--- src/rtl/muldiv_pkg.sv ---
// muldiv_pkg: shared constants and types for the RV32M multiply/divide unit.
// Holds function encodings, FSM state enum, XLEN default, divide-by-zero quotient.
package muldiv_pkg;

   localparam int XLEN = 32;

   localparam logic [2:0] MD_MUL    = 3'd0;
   localparam logic [2:0] MD_MULH   = 3'd1;
   localparam logic [2:0] MD_MULHSU = 3'd2;
   localparam logic [2:0] MD_MULHU  = 3'd3;
   localparam logic [2:0] MD_DIV    = 3'd4;
   localparam logic [2:0] MD_DIVU   = 3'd5;
   localparam logic [2:0] MD_REM    = 3'd6;
   localparam logic [2:0] MD_REMU   = 3'd7;

   localparam logic [XLEN-1:0] DIV0_QUOTIENT = 32'hFFFF_FFFF;

   typedef enum logic [1:0] {
      IDLE,
      ITER,
      FIX,
      DONE
   } md_state_e;

endpackage

--- src/rtl/muldiv_sign_fix.sv ---
// muldiv_sign_fix: conditional two's-complement negate of a 2*XLEN value plus word select.
// Ports: val_i value, neg_i negate enable, hi_i select upper word, word_o selected word.
module muldiv_sign_fix
   import muldiv_pkg::*;
(
   input  logic [2*XLEN-1:0] val_i,
   input  logic              neg_i,
   input  logic              hi_i,
   output logic [XLEN-1:0]   word_o
);

   logic [2*XLEN-1:0] fixed;

   assign fixed  = neg_i ? (~val_i + 64'd1) : val_i;
   assign word_o = hi_i ? fixed[2*XLEN-1:XLEN] : fixed[XLEN-1:0];

endmodule

--- src/rtl/muldiv_unit.sv ---
// muldiv_unit: iterative radix-2 RV32M multiply/divide with req/resp valid/ready handshakes.
// Ports: clock, reset_n (async low), req_*, muldiv_function, op_a, op_b, flush,
// resp_*, result, busy. Optional MULDIV_EARLY_OUT_EN finishes trivial ops on accept.
module muldiv_unit #(
   parameter int XLEN = 32
) (
   input  logic            clock,
   input  logic            reset_n,
   input  logic            req_valid,
   output logic            req_ready,
   input  logic [2:0]      muldiv_function,
   input  logic [XLEN-1:0] op_a,
   input  logic [XLEN-1:0] op_b,
   input  logic            flush,
   output logic            resp_valid,
   input  logic            resp_ready,
   output logic [XLEN-1:0] result,
   output logic            busy
);
   import muldiv_pkg::*;

   md_state_e   state_q, state_d;
   logic [2:0]  func_q, func_d;
   logic [31:0] opnd_q, opnd_d;
   logic [63:0] acc_q, acc_d;
   logic        neg_q, neg_d;
   logic [4:0]  cnt_q, cnt_d;
   logic [31:0] result_q, result_d;

   logic        in_div, a_sgn, b_sgn, a_neg, b_neg, b_zero, in_neg;
   logic [31:0] a_mag, b_mag, fix_word;
   logic [63:0] fix_val;
   logic        fix_hi;
   logic [32:0] mul_sum, div_tmp, div_diff;
   logic        div_ge;
   logic [63:0] mul_next, div_next;

   assign in_div = muldiv_function[2];
   assign a_sgn  = (muldiv_function == MD_MULH) || (muldiv_function == MD_MULHSU)
                || (muldiv_function == MD_DIV) || (muldiv_function == MD_REM);
   assign b_sgn  = (muldiv_function == MD_MULH) || (muldiv_function == MD_DIV)
                || (muldiv_function == MD_REM);
   assign a_neg  = a_sgn & op_a[31];
   assign b_neg  = b_sgn & op_b[31];
   assign b_zero = (op_b == 32'd0);

   // Divide by zero keeps the quotient positive so it lands on all-ones;
   // the remainder follows the dividend, which restores op_a.
   always_comb begin
      in_neg = a_neg ^ b_neg;
      if (in_div && muldiv_function[1]) begin
         in_neg = a_neg;
      end else if (in_div) begin
         in_neg = (a_neg ^ b_neg) && !b_zero;
      end
   end

   muldiv_sign_fix u_mag_a (
      .val_i  ({32'd0, op_a}),
      .neg_i  (a_neg),
      .hi_i   (1'b0),
      .word_o (a_mag)
   );

   muldiv_sign_fix u_mag_b (
      .val_i  ({32'd0, op_b}),
      .neg_i  (b_neg),
      .hi_i   (1'b0),
      .word_o (b_mag)
   );

   // Multiply: acc = {hi, multiplier}; add multiplicand into hi, shift right.
   assign mul_sum  = {1'b0, acc_q[63:32]} + (acc_q[0] ? {1'b0, opnd_q} : 33'd0);
   assign mul_next = {mul_sum, acc_q[31:1]};

   // Divide: acc = {remainder, dividend/quotient}; restoring step.
   assign div_tmp  = {acc_q[63:32], acc_q[31]};
   assign div_ge   = (div_tmp >= {1'b0, opnd_q});
   assign div_diff = div_tmp - {1'b0, opnd_q};
   assign div_next = {div_ge ? div_diff[31:0] : div_tmp[31:0], acc_q[30:0], div_ge};

   assign fix_hi  = !func_q[2] && (func_q != MD_MUL);
   assign fix_val = !func_q[2] ? acc_q
                  : func_q[1] ? {32'd0, acc_q[63:32]}
                  : {32'd0, acc_q[31:0]};

   muldiv_sign_fix u_fix (
      .val_i  (fix_val),
      .neg_i  (neg_q),
      .hi_i   (fix_hi),
      .word_o (fix_word)
   );

`ifdef MULDIV_EARLY_OUT_EN
   logic        eo_hit;
   logic [31:0] eo_res;

   always_comb begin
      eo_hit = 1'b0;
      eo_res = 32'd0;
      if (in_div && b_zero) begin
         eo_hit = 1'b1;
         eo_res = muldiv_function[1] ? op_a : DIV0_QUOTIENT;
      end else if (((muldiv_function == MD_DIV) || (muldiv_function == MD_REM))
                   && (op_a == 32'h8000_0000) && (op_b == 32'hFFFF_FFFF)) begin
         eo_hit = 1'b1;
         eo_res = muldiv_function[1] ? 32'd0 : 32'h8000_0000;
      end else if (!in_div && ((op_a == 32'd0) || b_zero)) begin
         eo_hit = 1'b1;
         eo_res = 32'd0;
      end
   end
`endif

   always_comb begin
      state_d  = state_q;
      func_d   = func_q;
      opnd_d   = opnd_q;
      acc_d    = acc_q;
      neg_d    = neg_q;
      cnt_d    = cnt_q;
      result_d = result_q;
      unique case (state_q)
         IDLE: begin
            if (req_valid && !flush) begin
               func_d  = muldiv_function;
               neg_d   = in_neg;
               cnt_d   = 5'd0;
               opnd_d  = in_div ? b_mag : a_mag;
               acc_d   = {32'd0, in_div ? a_mag : b_mag};
               state_d = ITER;
`ifdef MULDIV_EARLY_OUT_EN
               if (eo_hit) begin
                  result_d = eo_res;
                  state_d  = DONE;
               end
`endif
            end
         end
         ITER: begin
            acc_d = func_q[2] ? div_next : mul_next;
            cnt_d = cnt_q + 5'd1;
            if (cnt_q == 5'd31) begin
               state_d = FIX;
            end
         end
         FIX: begin
            result_d = fix_word;
            state_d  = DONE;
         end
         DONE: begin
            if (resp_ready) begin
               state_d = IDLE;
            end
         end
         default: state_d = IDLE;
      endcase
      if (flush && (state_q != IDLE)) begin
         state_d = IDLE;
      end
   end

   always_ff @(posedge clock or negedge reset_n) begin
      if (!reset_n) begin
         state_q  <= IDLE;
         func_q   <= 3'd0;
         opnd_q   <= 32'd0;
         acc_q    <= 64'd0;
         neg_q    <= 1'b0;
         cnt_q    <= 5'd0;
         result_q <= 32'd0;
      end else begin
         state_q  <= state_d;
         func_q   <= func_d;
         opnd_q   <= opnd_d;
         acc_q    <= acc_d;
         neg_q    <= neg_d;
         cnt_q    <= cnt_d;
         result_q <= result_d;
      end
   end

   assign req_ready  = (state_q == IDLE);
   assign resp_valid = (state_q == DONE);
   assign busy       = (state_q != IDLE);
   assign result     = result_q;

endmodule

--- config.mk ---
export PLATFORM = asap7
export DESIGN_NAME = muldiv_unit
export DESIGN_NICKNAME = d
export VERILOG_FILES = /design/src/rtl/muldiv_pkg.sv /design/src/rtl/muldiv_sign_fix.sv /design/src/rtl/muldiv_unit.sv
export SDC_FILE = /design/constraint.sdc
export NUM_CORES = 1
export LEC_CHECK = 0
export BUFFER_PORTS_ARGS = -buffer_cell BUFx2_ASAP7_75t_R
export CAP_MARGIN = 15
export CORE_MARGIN = 1.2
export CORE_UTILIZATION = 38
export CORNER = TC
export CTS_BUF_LIST = BUFx16f_ASAP7_75t_R
export DETAILED_ROUTE_END_ITERATION = 8
export PLACE_DENSITY = 0.62
export SLEW_MARGIN = 20
export SYNTH_ARGS = -nofsm -noshare
export SYNTH_HDL_FRONTEND = slang
export SYNTH_SLANG_ARGS = --single-unit
export TNS_END_PERCENT = 100
--- constraint.sdc ---
# times in ps, capacitances in fF
create_clock -name clock -period 579 [get_ports clock]
set_input_delay 86.85 -clock clock [delete_from_list [all_inputs] [get_ports clock]]
set_output_delay 86.85 -clock clock [all_outputs]
set_load 3 [all_outputs]
==> metrics.yaml, run 1 <==
worst_hold_path:
  hold_class: "input port to async pin"
worst_setup_path:
  crit_path_start_kind: "register"
  crit_family: "compound AO/OA/AOI/OAI gates"
  critPathKind: "register to register"
  rr_worst_depth: 10
  crit_buf_inv: 1
  crit_path_max_incr_delay_ps: 99
  critPathArrivalTime_ps: 623
  crit_fanout: 26
  endpoint_kind: "register"
  crit_top_cell: "AO221x1"
  cp_data_required_time_ps: 632
  r2r_slack_ps: 9
  crit_slowest_cell: "DFFASRHQNx1"
  cp_cell_sequence: "INVx1, NAND2x1, AO32x1, AO221x1, AO221x1, OA211x2, OR2x2, AND3x1, XNOR2x2, AO221x1"
  reg2reg_to: "acc_q[53]"
  r2r_start: "opnd_q[10]"
global_routing:
  grt_pass1_wl_um: 11300
  grt_pass1_vias: 19321
  grt_max_degree: 70
  grt_use_total_pct: 10.8
  grt_overflow_total: 0
sta:
  finalClockSkew_ps: 7.72
  setup_viol_count_final: 0
  tns_ps: 0
  hold_viol: 0
  layout_min_cycle_time_ps: 570
  grt_setup_unrepaired: "false"
  maxSlewViolCount: 0
  worst_slew_pin_slew_ps: 224
  slew-limit-headroom_pct: 30.0
  fin_crit_sh_pct: 98.4
  fmax_ghz: 1.75
synthesis:
  ys_seq_elements: 139
  netlist_area_um2: 269
  postSynthCellCount: 2256
  yosysSeqAreaShare_pct: 19.6
  async_flop_share_pct: 100
  avgSynthCellArea_um2: 0.119
  yosys.cell_types.count: 42
  ys.flop_type: "DFFASRHQNx1"
  yosysWarnings: 1
final_layout:
  nNetsFinal: 2508
  mostFrequentLayoutCell: "AO21x1"
  fin_cells: 2689
  fin_area_um2: 293
  final_cell_mix: "256 x AO21x1, 216 x XNOR2x2, 175 x AND2x2, 175 x OA21x2, 166 x INVx1"
  syn_to_final_growth_pct: 8.94
  diodes: 0
  n_fill_cell: 3543
  drive_above_1_share_pct: 43.8
  multi_input_area_um2: 195
  register_area_um2: 52.7
clock_network:
  cts.repair.resized: 0
  postCtsSetupBuffers: 0
  clk_pin_slew_worst_paths_ps: 12
  numCtsBuffers: 17
  cts_hold_buf: 0
  ctsRootBufferMaster: "BUFx16f"
  insertion_delay_ps: 65
  htree_levels: 4
  cts_tree: "done"
  cts.sink_count: 139
  clk_path_buf_depth: 2
floorplanning:
  die_area_um2: 840
  fp.coreArea_um2: 694
  io_pins: 107
  num_rows: 97
  die_w_um: 29.0
  initial_utilization_pct: 38.7
  die_h_um: 29.0
drt:
  post_drt_wl_per_cell_um: 2.86
  drt_wl_total_um: 7690
  postRouteAntennaNets: 0
  drtIter0Drc: 677
  avgViaCountPerCell: 8.34
  drc: 0
  vias: 22424
  dr.pass1.iters: 4
place:
  io_buffers: 106
  dp_cells: 2657
  dp_hpwl_um: 6170
  placed_area_um2: 285
  gp_congestion: 0.657
power_and_ir_drop:
  power_density_nw_per_um2: 8890
  irDropWorstVdd_uv: 4090
  p_leak_uw: 0.241
run_status:
  status: "completed"
job:
  drv_cap: 0
[final cells by class]
class / count / share of cell area (%)
repair buffers: 205 / 5.99
inverters: 166 / 2.50
multi-input cells: 1766 / 66.7
clock buffers: 17 / 1.86
tie cells: 139 / 2.08
clock inverters: 14 / 0.488
well taps: 243 / 2.42
flip-flops and latches: 139 / 18.0
[cells by family (layout without fill, tap and decap cells)]
group           Yosys count  in the layout  share of synthesized area, %
fa+ha+maj                30             30                          1.52
compound gates          745            745                          30.6
buf+inv                 350            402                          7.74
xor+xnor                261            261                          15.6
simple gates            730            730                          24.9
other cells               1            139                        0.0163
flops                   139            139                          19.6
[metrics by stage]
stage | util, % | hold slack [ps] | setup slack [ps] | total power (uW)
floorplan | - | 54.8 | 14.2 | 1960
global placement | 41.1 | 57.7 | 31.0 | 2210
detailed placement | 41.1 | 58.3 | 28.0 | 2220
CTS | 42.1 | 41.6 | 20.5 | 2580
global route | 42.2 | 37.3 | 8.01 | 2680
finish | 42.2 | 39.4 | 9.18 | 2600
[synth_stat cells (2+ instances only)]
| library cell | instances | area [um^2] |
|---|---|---|
| AO21x1 | 256 | 22.4 |
| DFFASRHQNx1 | 139 | 52.7 |
| NAND2x1 | 149 | 13.0 |
| AO22x1 | 17 | 2.23 |
| OA21x2 | 175 | 17.9 |
| XNOR2x2 | 216 | 34.6 |
| AOI22x1 | 5 | 0.729 |
| FAx1 | 2 | 0.408 |
| AND3x1 | 85 | 7.44 |
| BUFx3 | 9 | 0.787 |
| OR2x2 | 44 | 3.85 |
| AO222x2 | 3 | 0.525 |
| AND4x1 | 36 | 3.67 |
| AO211x2 | 4 | 0.933 |
| AOI21x1 | 39 | 4.55 |
| AOI211x1 | 9 | 1.57 |
| OAI22x1 | 7 | 1.02 |
| OR4x1 | 29 | 2.96 |
| BUFx2 | 175 | 12.8 |
| NOR2x1 | 75 | 6.56 |
| AOI221x1 | 4 | 0.816 |
| AO32x1 | 25 | 2.92 |
| OA211x2 | 111 | 12.9 |
| OA31x2 | 5 | 1.09 |
| AND2x2 | 175 | 15.3 |
| INVx1 | 166 | 7.26 |
| AND5x1 | 11 | 1.28 |
| OR3x1 | 90 | 7.87 |
| AO221x1 | 25 | 3.65 |
| NAND3x1 | 10 | 1.60 |
| OA222x2 | 6 | 1.05 |
| OA22x2 | 12 | 1.75 |
| OAI21x1 | 30 | 3.50 |
| MAJx2 | 28 | 3.67 |
| XOR2x2 | 44 | 7.06 |
| NOR3x1 | 8 | 1.28 |
| OR5x1 | 18 | 2.10 |
| AO31x2 | 10 | 2.33 |
[sequential cells by signal, summed over array words and instances, names as in the netlist]
name / flops
acc_q: 64
cnt_q: 5
func_q: 3
neg_q: 1
opnd_q: 32
result: 32
state_q: 2
[worst register-to-register path: cells and delay by family, from the launching register on]
family / cells / stage delay, ps
AO/OA/AOI/OAI: 5 / 182
flip-flops: 1 / 99
XOR/XNOR: 1 / 38
buffers and inverters: 1 / 61
AND/OR/NAND/NOR: 3 / 181
[how the worst max path moves through the flow]
stage	start	end	cells after the start
6_report	opnd_q[10]	acc_q[53]	10
5_1_grt	opnd_q[10]	acc_q[53]	10
4_1_cts	opnd_q[10]	acc_q[53]	10
3_5_place_dp	opnd_q[10]	acc_q[53]	10
3_3_place_gp	opnd_q[10]	acc_q[53]	10
2_1_floorplan	acc_q[0]	acc_q[53]	16
[metal layers]
metal / global-route usage, % / wire length, um / up-vias
M2: 27.5 / 3080 / 12441
M7: 0 / 0 / -
M6: 0 / 0 / 0
M1: - / - / 8142
M3: 19.8 / 3440 / 1727
M4: 3.70 / 1030 / 114
M5: 1.95 / 142 / 0
[where the power goes]
group	switching [uW]	internal, uW
registers	112	298
clock network	146	212
logic	890	945
Note: power is estimated with default switching activity, not from simulation.
==> inputs of run 2 (changes only) <==
--- a/config.mk
+++ b/config.mk
@@ -5,14 +5,14 @@
 export SDC_FILE = /design/constraint.sdc
 export NUM_CORES = 1
 export LEC_CHECK = 0
-export BUFFER_PORTS_ARGS = -buffer_cell BUFx2_ASAP7_75t_R
 export CAP_MARGIN = 15
 export CORE_MARGIN = 1.2
-export CORE_UTILIZATION = 38
+export CORE_UTILIZATION = 43
 export CORNER = TC
 export CTS_BUF_LIST = BUFx16f_ASAP7_75t_R
 export DETAILED_ROUTE_END_ITERATION = 8
-export PLACE_DENSITY = 0.62
+export DONT_BUFFER_PORTS = 1
+export PLACE_DENSITY = 0.66
 export SLEW_MARGIN = 20
 export SYNTH_ARGS = -nofsm -noshare
 export SYNTH_HDL_FRONTEND = slang
==> run 2 against run 1 <==
Sequential share of layout area grew 0.60 points. Die area fell by 11%. Setup slack better by 13 ps. Clock power about the same. Critical path depth is 2 higher. Critical path type unchanged. Largest power group unchanged.
==> metrics.yaml, run 2 (synthesis results as in run 1) <==
floorplanning:
  die_area_um2: 751  # was 840 um^2
  num_rows: 92  # was 97
  initial_utilization_pct: 43.4  # was 38.7%
  die_w_um: 27.4  # was 29.0 um
  io_pins: 107  # unchanged
  fp.coreArea_um2: 620  # was 694 um^2
  die_h_um: 27.4  # was 29.0 um
place:
  gp_congestion: 0.667  # was 0.657
  pre_cts_ws_ps: 53.7  # was 28.0 ps
  dp_cells: 2484  # was 2,657
  io_buffers: 0  # was 106
  dp_hpwl_um: 5890  # was 6170 um
sta:
  worst_hold_slack_ps: 23.4  # was 39.4 ps
  fin_crit_sh_pct: 96.1  # was 98.4%
  hold_viol: 0  # unchanged
  layout_min_cycle_time_ps: 556  # was 570 ps
  slew-limit-headroom_pct: 30.5  # was 30.0%
  worst_slew_pin_slew_ps: 222  # was 224 ps
  maxSlewViolCount: 0  # unchanged
  setup_slack_ps: 22.6  # was 9.18 ps
  grt_setup_unrepaired: "false"  # unchanged
  tns_ps: 0  # unchanged
  setup_viol_count_final: 0  # unchanged
  finalClockSkew_ps: 9.23  # was 7.72 ps
  fmax_ghz: 1.80  # was 1.75 GHz
final_layout:
  n_fill_cell: 3152  # was 3,543
  multi_input_area_um2: 195  # unchanged
  nNetsFinal: 2401  # was 2,508
  fin_cells: 2523  # was 2,689
  final_cell_mix: "256 x AO21x1, 216 x XNOR2x2, 175 x AND2x2, 175 x OA21x2, 165 x INVx1"  # was 256 x AO21x1, 216 x XNOR2x2, 175 x AND2x2, 175 x OA21x2, 166 x INVx1
  largest_register_ffs: 64  # unchanged
  syn_to_final_growth_pct: 5.40  # was 8.94%
  drive_above_1_share_pct: 41.3  # was 43.8%
  top_register: "acc_q"  # unchanged
  register_area_um2: 52.7  # unchanged
  mostFrequentLayoutCell: "AO21x1"  # unchanged
  diodes: 0  # unchanged
clock_network:
  cts_tree: "done"  # unchanged
  numCtsBuffers: 17  # unchanged
  clk_pin_slew_worst_paths_ps: 11  # was 12 ps
  insertion_delay_ps: 67  # was 65 ps
  ctsRootBufferMaster: "BUFx16f"  # unchanged
  htree_levels: 4  # unchanged
  cts_hold_buf: 0  # unchanged
  cts.sink_count: 139  # unchanged
  clk_path_buf_depth: 2  # unchanged
  postCtsSetupBuffers: 0  # unchanged
  cts.repair.resized: 0  # unchanged
power_and_ir_drop:
  p_switching_uw: 1130  # was 1150 uW
  internal-power_uw: 1450  # was 1460 uW
  clockPowerShare_pct: 13.8  # was 13.7%
  power_density_nw_per_um2: 9090  # was 8890 nW/um^2
  p_leak_uw: 0.231  # was 0.241 uW
  irDropWorstVdd_uv: 4590  # was 4090 uV
  p_comb_share_pct: 70.4  # was 70.5%
  power.total_uw: 2570  # was 2600 uW
  p_sw_share_pct: 43.8  # was 44.1%
  power.sequential.fraction_pct: 15.8  # about the same
drt:
  post_drt_wl_per_cell_um: 2.94  # was 2.86 um
  drt_wl_total_um: 7420  # was 7690 um
  avgViaCountPerCell: 8.61  # was 8.34
  drtIter0Drc: 708  # was 677
  drc: 0  # unchanged
  vias: 21733  # was 22,424
  dr.pass1.iters: 4  # unchanged
  postRouteAntennaNets: 0  # unchanged
worst_setup_path:
  endpoint_kind: "register"  # unchanged
  crit_buf_inv: 2  # was 1
  crit_top_cell: "AND4x1"  # was AO221x1
  crit_fanout: 53  # was 26
  crit_slowest_cell: "DFFASRHQNx1"  # unchanged
  crit_path_start_kind: "register"  # unchanged
  critPathArrivalTime_ps: 600  # was 623 ps
  cp_cell_sequence: "BUFx10, BUFx6f, OA21x2, AO21x1, AND4x1, AND2x2, AND4x1, AND3x1, AND4x1, OR3x1, AO221x1, OA211x2"  # was INVx1, NAND2x1, AO32x1, AO221x1, AO221x1, OA211x2, OR2x2, AND3x1, XNOR2x2, AO221x1
  crit_family: "simple AND/OR/NAND/NOR gates"  # was compound AO/OA/AOI/OAI gates
  critPathKind: "register to register"  # unchanged
  crit_path_max_incr_delay_ps: 64  # was 99 ps
  cp_data_required_time_ps: 623  # was 632 ps
worst_hold_path:
  hold_class: "input port to async pin"  # unchanged
run_status:
  status: "completed"  # unchanged
global_routing:
  grt_overflow_total: 0  # unchanged
  grt_pass1_wl_um: 11000  # was 11,300 um
  grt_max_degree: 140  # was 70
  grt_pass1_vias: 18882  # was 19,321
  grt_use_total_pct: 11.6  # was 10.8%
job:
  drv_cap: 0  # unchanged
run 2: changes by cell type in the layout (fill, tap and decap cells not counted), moves of 2 or more:
cell / change
INVx6: -2
BUFx2: -102
BUFx16f: +2
BUFx6f: -6
run 2: power groups by stage:
stage | sequential (uW) | combinational, uW | clock (uW)
CTS | 403 | 1780 | 360
global route | 411 | 1870 | 371
global placement | 406 | 1770 | 0
finish | 407 | 1810 | 356
floorplan | 349 | 1610 | 0
detailed placement | 407 | 1780 | 0
run 2: per-layer routing:
layer	routed length (um)	share of wire (%)	GRT usage [%]	up-vias
M1	-	-	-	7929
M2	2760	37	28.1	11932
M3	3350	45	21.2	1746
M4	1190	16	5.53	116
M5	116	1.6	1.89	8
M6	10	0.13	0	2
M7	0	0	0	-
run 2: metrics by stage:
| step | utilization (%) | area, um^2 |
|---|---|---|
| CTS | 45.4 | 282 |
| floorplan | - | 275 |
| detailed placement | 44.3 | 275 |
| global route | 45.7 | 283 |
| finish | 45.7 | 283 |
| global placement | 44.3 | 275 |
run 2: cell type report:
type                       count  area share (%)
multi-input combinational   1766            68.9
sequential                   139            18.6
timing repair buffer          98            3.44
inverter                     166            2.58
tie                          139            2.15
clock buffer                  17            1.93
tap                          184            1.89
clock inverter                14           0.499
run 2: path summary, 6_finish.rpt:
| kind | startpoint | end | slack, ps | depth (start not counted) |
|---|---|---|---|---|
| worst max-delay path | func_q[2] | result[31] | 23 | 12 |
| worst min-delay path | reset_n | result[24] | 23 | 1 |
| worst max register to register | func_q[2] | result[31] | 23 | 12 |
| worst min register to register | result[10] | result[10] | 57 | 1 |
| max in group asynchronous | reset_n | acc_q[37] | 478 | 1 |
| min in group clock | muldiv_function[0] | func_q[0] | 28 | 1 |
==> inputs of run 3 (changes only) <==
--- a/config.mk
+++ b/config.mk
@@ -12,7 +12,6 @@
 export CTS_BUF_LIST = BUFx16f_ASAP7_75t_R
 export DETAILED_ROUTE_END_ITERATION = 8
 export DONT_BUFFER_PORTS = 1
-export PLACE_DENSITY = 0.66
 export SLEW_MARGIN = 20
 export SYNTH_ARGS = -nofsm -noshare
 export SYNTH_HDL_FRONTEND = slang
==> run 3 against run 2 <==
Clock skew rose by 0.25 ps. First-iteration DRC count shrank 28%. Global-route usage increased by 0.31 points. Largest cell class unchanged.
==> metrics.yaml, run 3 (synthesis results as in run 1) <==
floorplanning:
  num_rows: 92  # unchanged
  fp.coreArea_um2: 620  # unchanged
  io_pins: 107  # unchanged
  die_w_um: 27.4  # unchanged
  die_area_um2: 751  # unchanged
  die_h_um: 27.4  # unchanged
  initial_utilization_pct: 43.4  # unchanged
sta:
  fin_crit_sh_pct: 99.7  # was 96.1%
  slew-limit-headroom_pct: 15.8  # was 30.5%
  worst_slew_pin_slew_ps: 269  # was 222 ps
  fmax_ghz: 1.73  # was 1.80 GHz
  maxSlewViolCount: 0  # unchanged
  finalClockSkew_ps: 9.48  # was 9.23 ps
  hold_viol: 0  # unchanged
  grt_setup_unrepaired: "false"  # unchanged
  setup_viol_count_final: 0  # unchanged
  tns_ps: 0  # unchanged
  layout_min_cycle_time_ps: 577  # was 556 ps
global_routing:
  grt_overflow_total: 0  # unchanged
  grt_max_degree: 140  # unchanged
  grt_pass1_vias: 18680  # was 18,882
  grt_use_total_pct: 11.9  # was 11.6%
  grt_pass1_wl_um: 11100  # was 11,000 um
worst_setup_path:
  crit_end: "result[24]"  # was result[31]
  crit_fanout: 79  # was 53
  reg2reg_to: "result[24]"  # was result[31]
  endpoint_kind: "register"  # unchanged
  critPathKind: "register to register"  # unchanged
  crit_family: "compound AO/OA/AOI/OAI gates"  # was simple AND/OR/NAND/NOR gates
  worstSetupPathDepth: 12  # unchanged
  critPathArrivalTime_ps: 621  # was 600 ps
  cp_cell_sequence: "BUFx10, OA21x2, AO32x1, AND4x1, BUFx3, AO31x2, OA211x2, OA211x2, AND3x1, XNOR2x2, AO21x1, OA21x2"  # was BUFx10, BUFx6f, OA21x2, AO21x1, AND4x1, AND2x2, AND4x1, AND3x1, AND4x1, OR3x1, AO221x1, OA211x2
  r2r_slack_ps: 2  # was 23 ps
  crit_path_start_kind: "register"  # unchanged
  cp_data_required_time_ps: 623  # about the same
  r2r_start: "func_q[2]"  # unchanged
  crit_start: "func_q[2]"  # unchanged
  rr_worst_depth: 12  # unchanged
  crit_buf_inv: 2  # unchanged
  crit_path_max_incr_delay_ps: 67  # was 64 ps
  crit_slowest_cell: "DFFASRHQNx1"  # unchanged
clock_network:
  numCtsBuffers: 17  # unchanged
  ctsRootBufferMaster: "BUFx16f"  # unchanged
  insertion_delay_ps: 67  # about the same
  htree_levels: 4  # unchanged
  clk_path_buf_depth: 2  # unchanged
  cts_tree: "done"  # unchanged
  clk_pin_slew_worst_paths_ps: 13  # was 11 ps
  cts.sink_count: 139  # unchanged
final_layout:
  final_cell_mix: "255 x AO21x1, 216 x XNOR2x2, 175 x AND2x2, 175 x OA21x2, 165 x INVx1"  # was 256 x AO21x1, 216 x XNOR2x2, 175 x AND2x2, 175 x OA21x2, 165 x INVx1
  diodes: 0  # unchanged
  top_register: "acc_q"  # unchanged
  drive_above_1_share_pct: 41.3  # about the same
  largest_register_ffs: 64  # unchanged
  nNetsFinal: 2396  # was 2,401
  fin_area_um2: 283  # about the same
  syn_to_final_growth_pct: 5.25  # was 5.40%
  mostFrequentLayoutCell: "AO21x1"  # unchanged
drt:
  drtIter0Drc: 513  # was 708
  dr.pass1.iters: 6  # was 4
  drc: 0  # unchanged
  drt_wl_total_um: 7670  # was 7420 um
  post_drt_wl_per_cell_um: 3.04  # was 2.94 um
  vias: 21895  # was 21,733
  avgViaCountPerCell: 8.69  # was 8.61
  postRouteAntennaNets: 0  # unchanged
power_and_ir_drop:
  power_density_nw_per_um2: 9180  # was 9090 nW/um^2
  p_leak_uw: 0.230  # was 0.231 uW
  power.total_uw: 2600  # was 2570 uW
  irDropWorstVdd_uv: 4440  # was 4590 uV
place:
  io_buffers: 0  # unchanged
  placed_area_um2: 275  # about the same
  gp_congestion: 0.635  # was 0.667
  dp_hpwl_um: 6050  # was 5890 um
run_status:
  status: "completed"  # unchanged
worst_hold_path:
  hold_class: "input port to async pin"  # unchanged
job:
  drv_cap: 0  # unchanged
==> run 3: worst min path at each step <==
stage	from	endpoint	cells past startpoint
after floorplan	result[25]	result[25]	1
after detailed placement	result[3]	result[3]	1
after CTS	reset_n	result[24]	0
after global placement	result[3]	result[3]	1
final	reset_n	acc_q[53]	1
after global routing	muldiv_function[0]	func_q[0]	1
==> run 3: per-stage QoR <==
step,util [%],worst slack (ps),std cells,hold WS (ps)
after global placement,44.3,53.0,2482,56.7
after floorplan,-,14.2,2394,54.8
final,45.6,1.75,2519,25.6
after detailed placement,44.3,50.8,2482,58.1
after global routing,45.6,3.16,2519,23.1
after CTS,45.5,46.2,2514,4.79
==> run 3: layer usage <==
layer / vias up / global-route usage [%] / wire [um]
M1: 7919 / - / -
M3: 1625 / 22.2 / 3520
M6: 0 / 0 / 1
M2: 12257 / 30.2 / 3090
M7: - / 0 / 0
M5: 4 / 1.89 / 120
M4: 90 / 3.78 / 931
==> run 3: power breakdown <==
group | switching (uW) | internal [uW]
Clock | 155 | 215
Combinational | 878 | 939
Sequential | 110 | 298
Total | 1140 | 1450
==> run 3: timing repair <==
item / CTS / global route
endpoints found under the setup margin: 0 / 9
setup buffers: 0 / 1
gates resized for setup: 0 / 3
hold buffers: 0 / 3
hold endpoints to repair: 0 / 17
==> run 3: worst reg2reg max path, stage delays in order (launching register included) <==
cell         delay, ps
DFFASRHQNx1         67
BUFx10              37
OA21x2             147
AO32x1              37
AND4x1              25
BUFx3               28
AO31x2              28
OA211x2             45
OA211x2             48
AND3x1              26
XNOR2x2             31
AO21x1              19
OA21x2              22
==> run 3: area by class of cell <==
type / count / area [um^2]
Fill cell: 3179 / 337
Multi-Input combinational cell: 1766 / 195
Sequential cell: 139 / 52.7
Timing Repair Buffer: 93 / 8.85
Inverter: 166 / 7.30
Tie cell: 139 / 6.08
Clock buffer: 17 / 5.45
Tap cell: 184 / 5.37
Clock inverter: 15 / 1.85
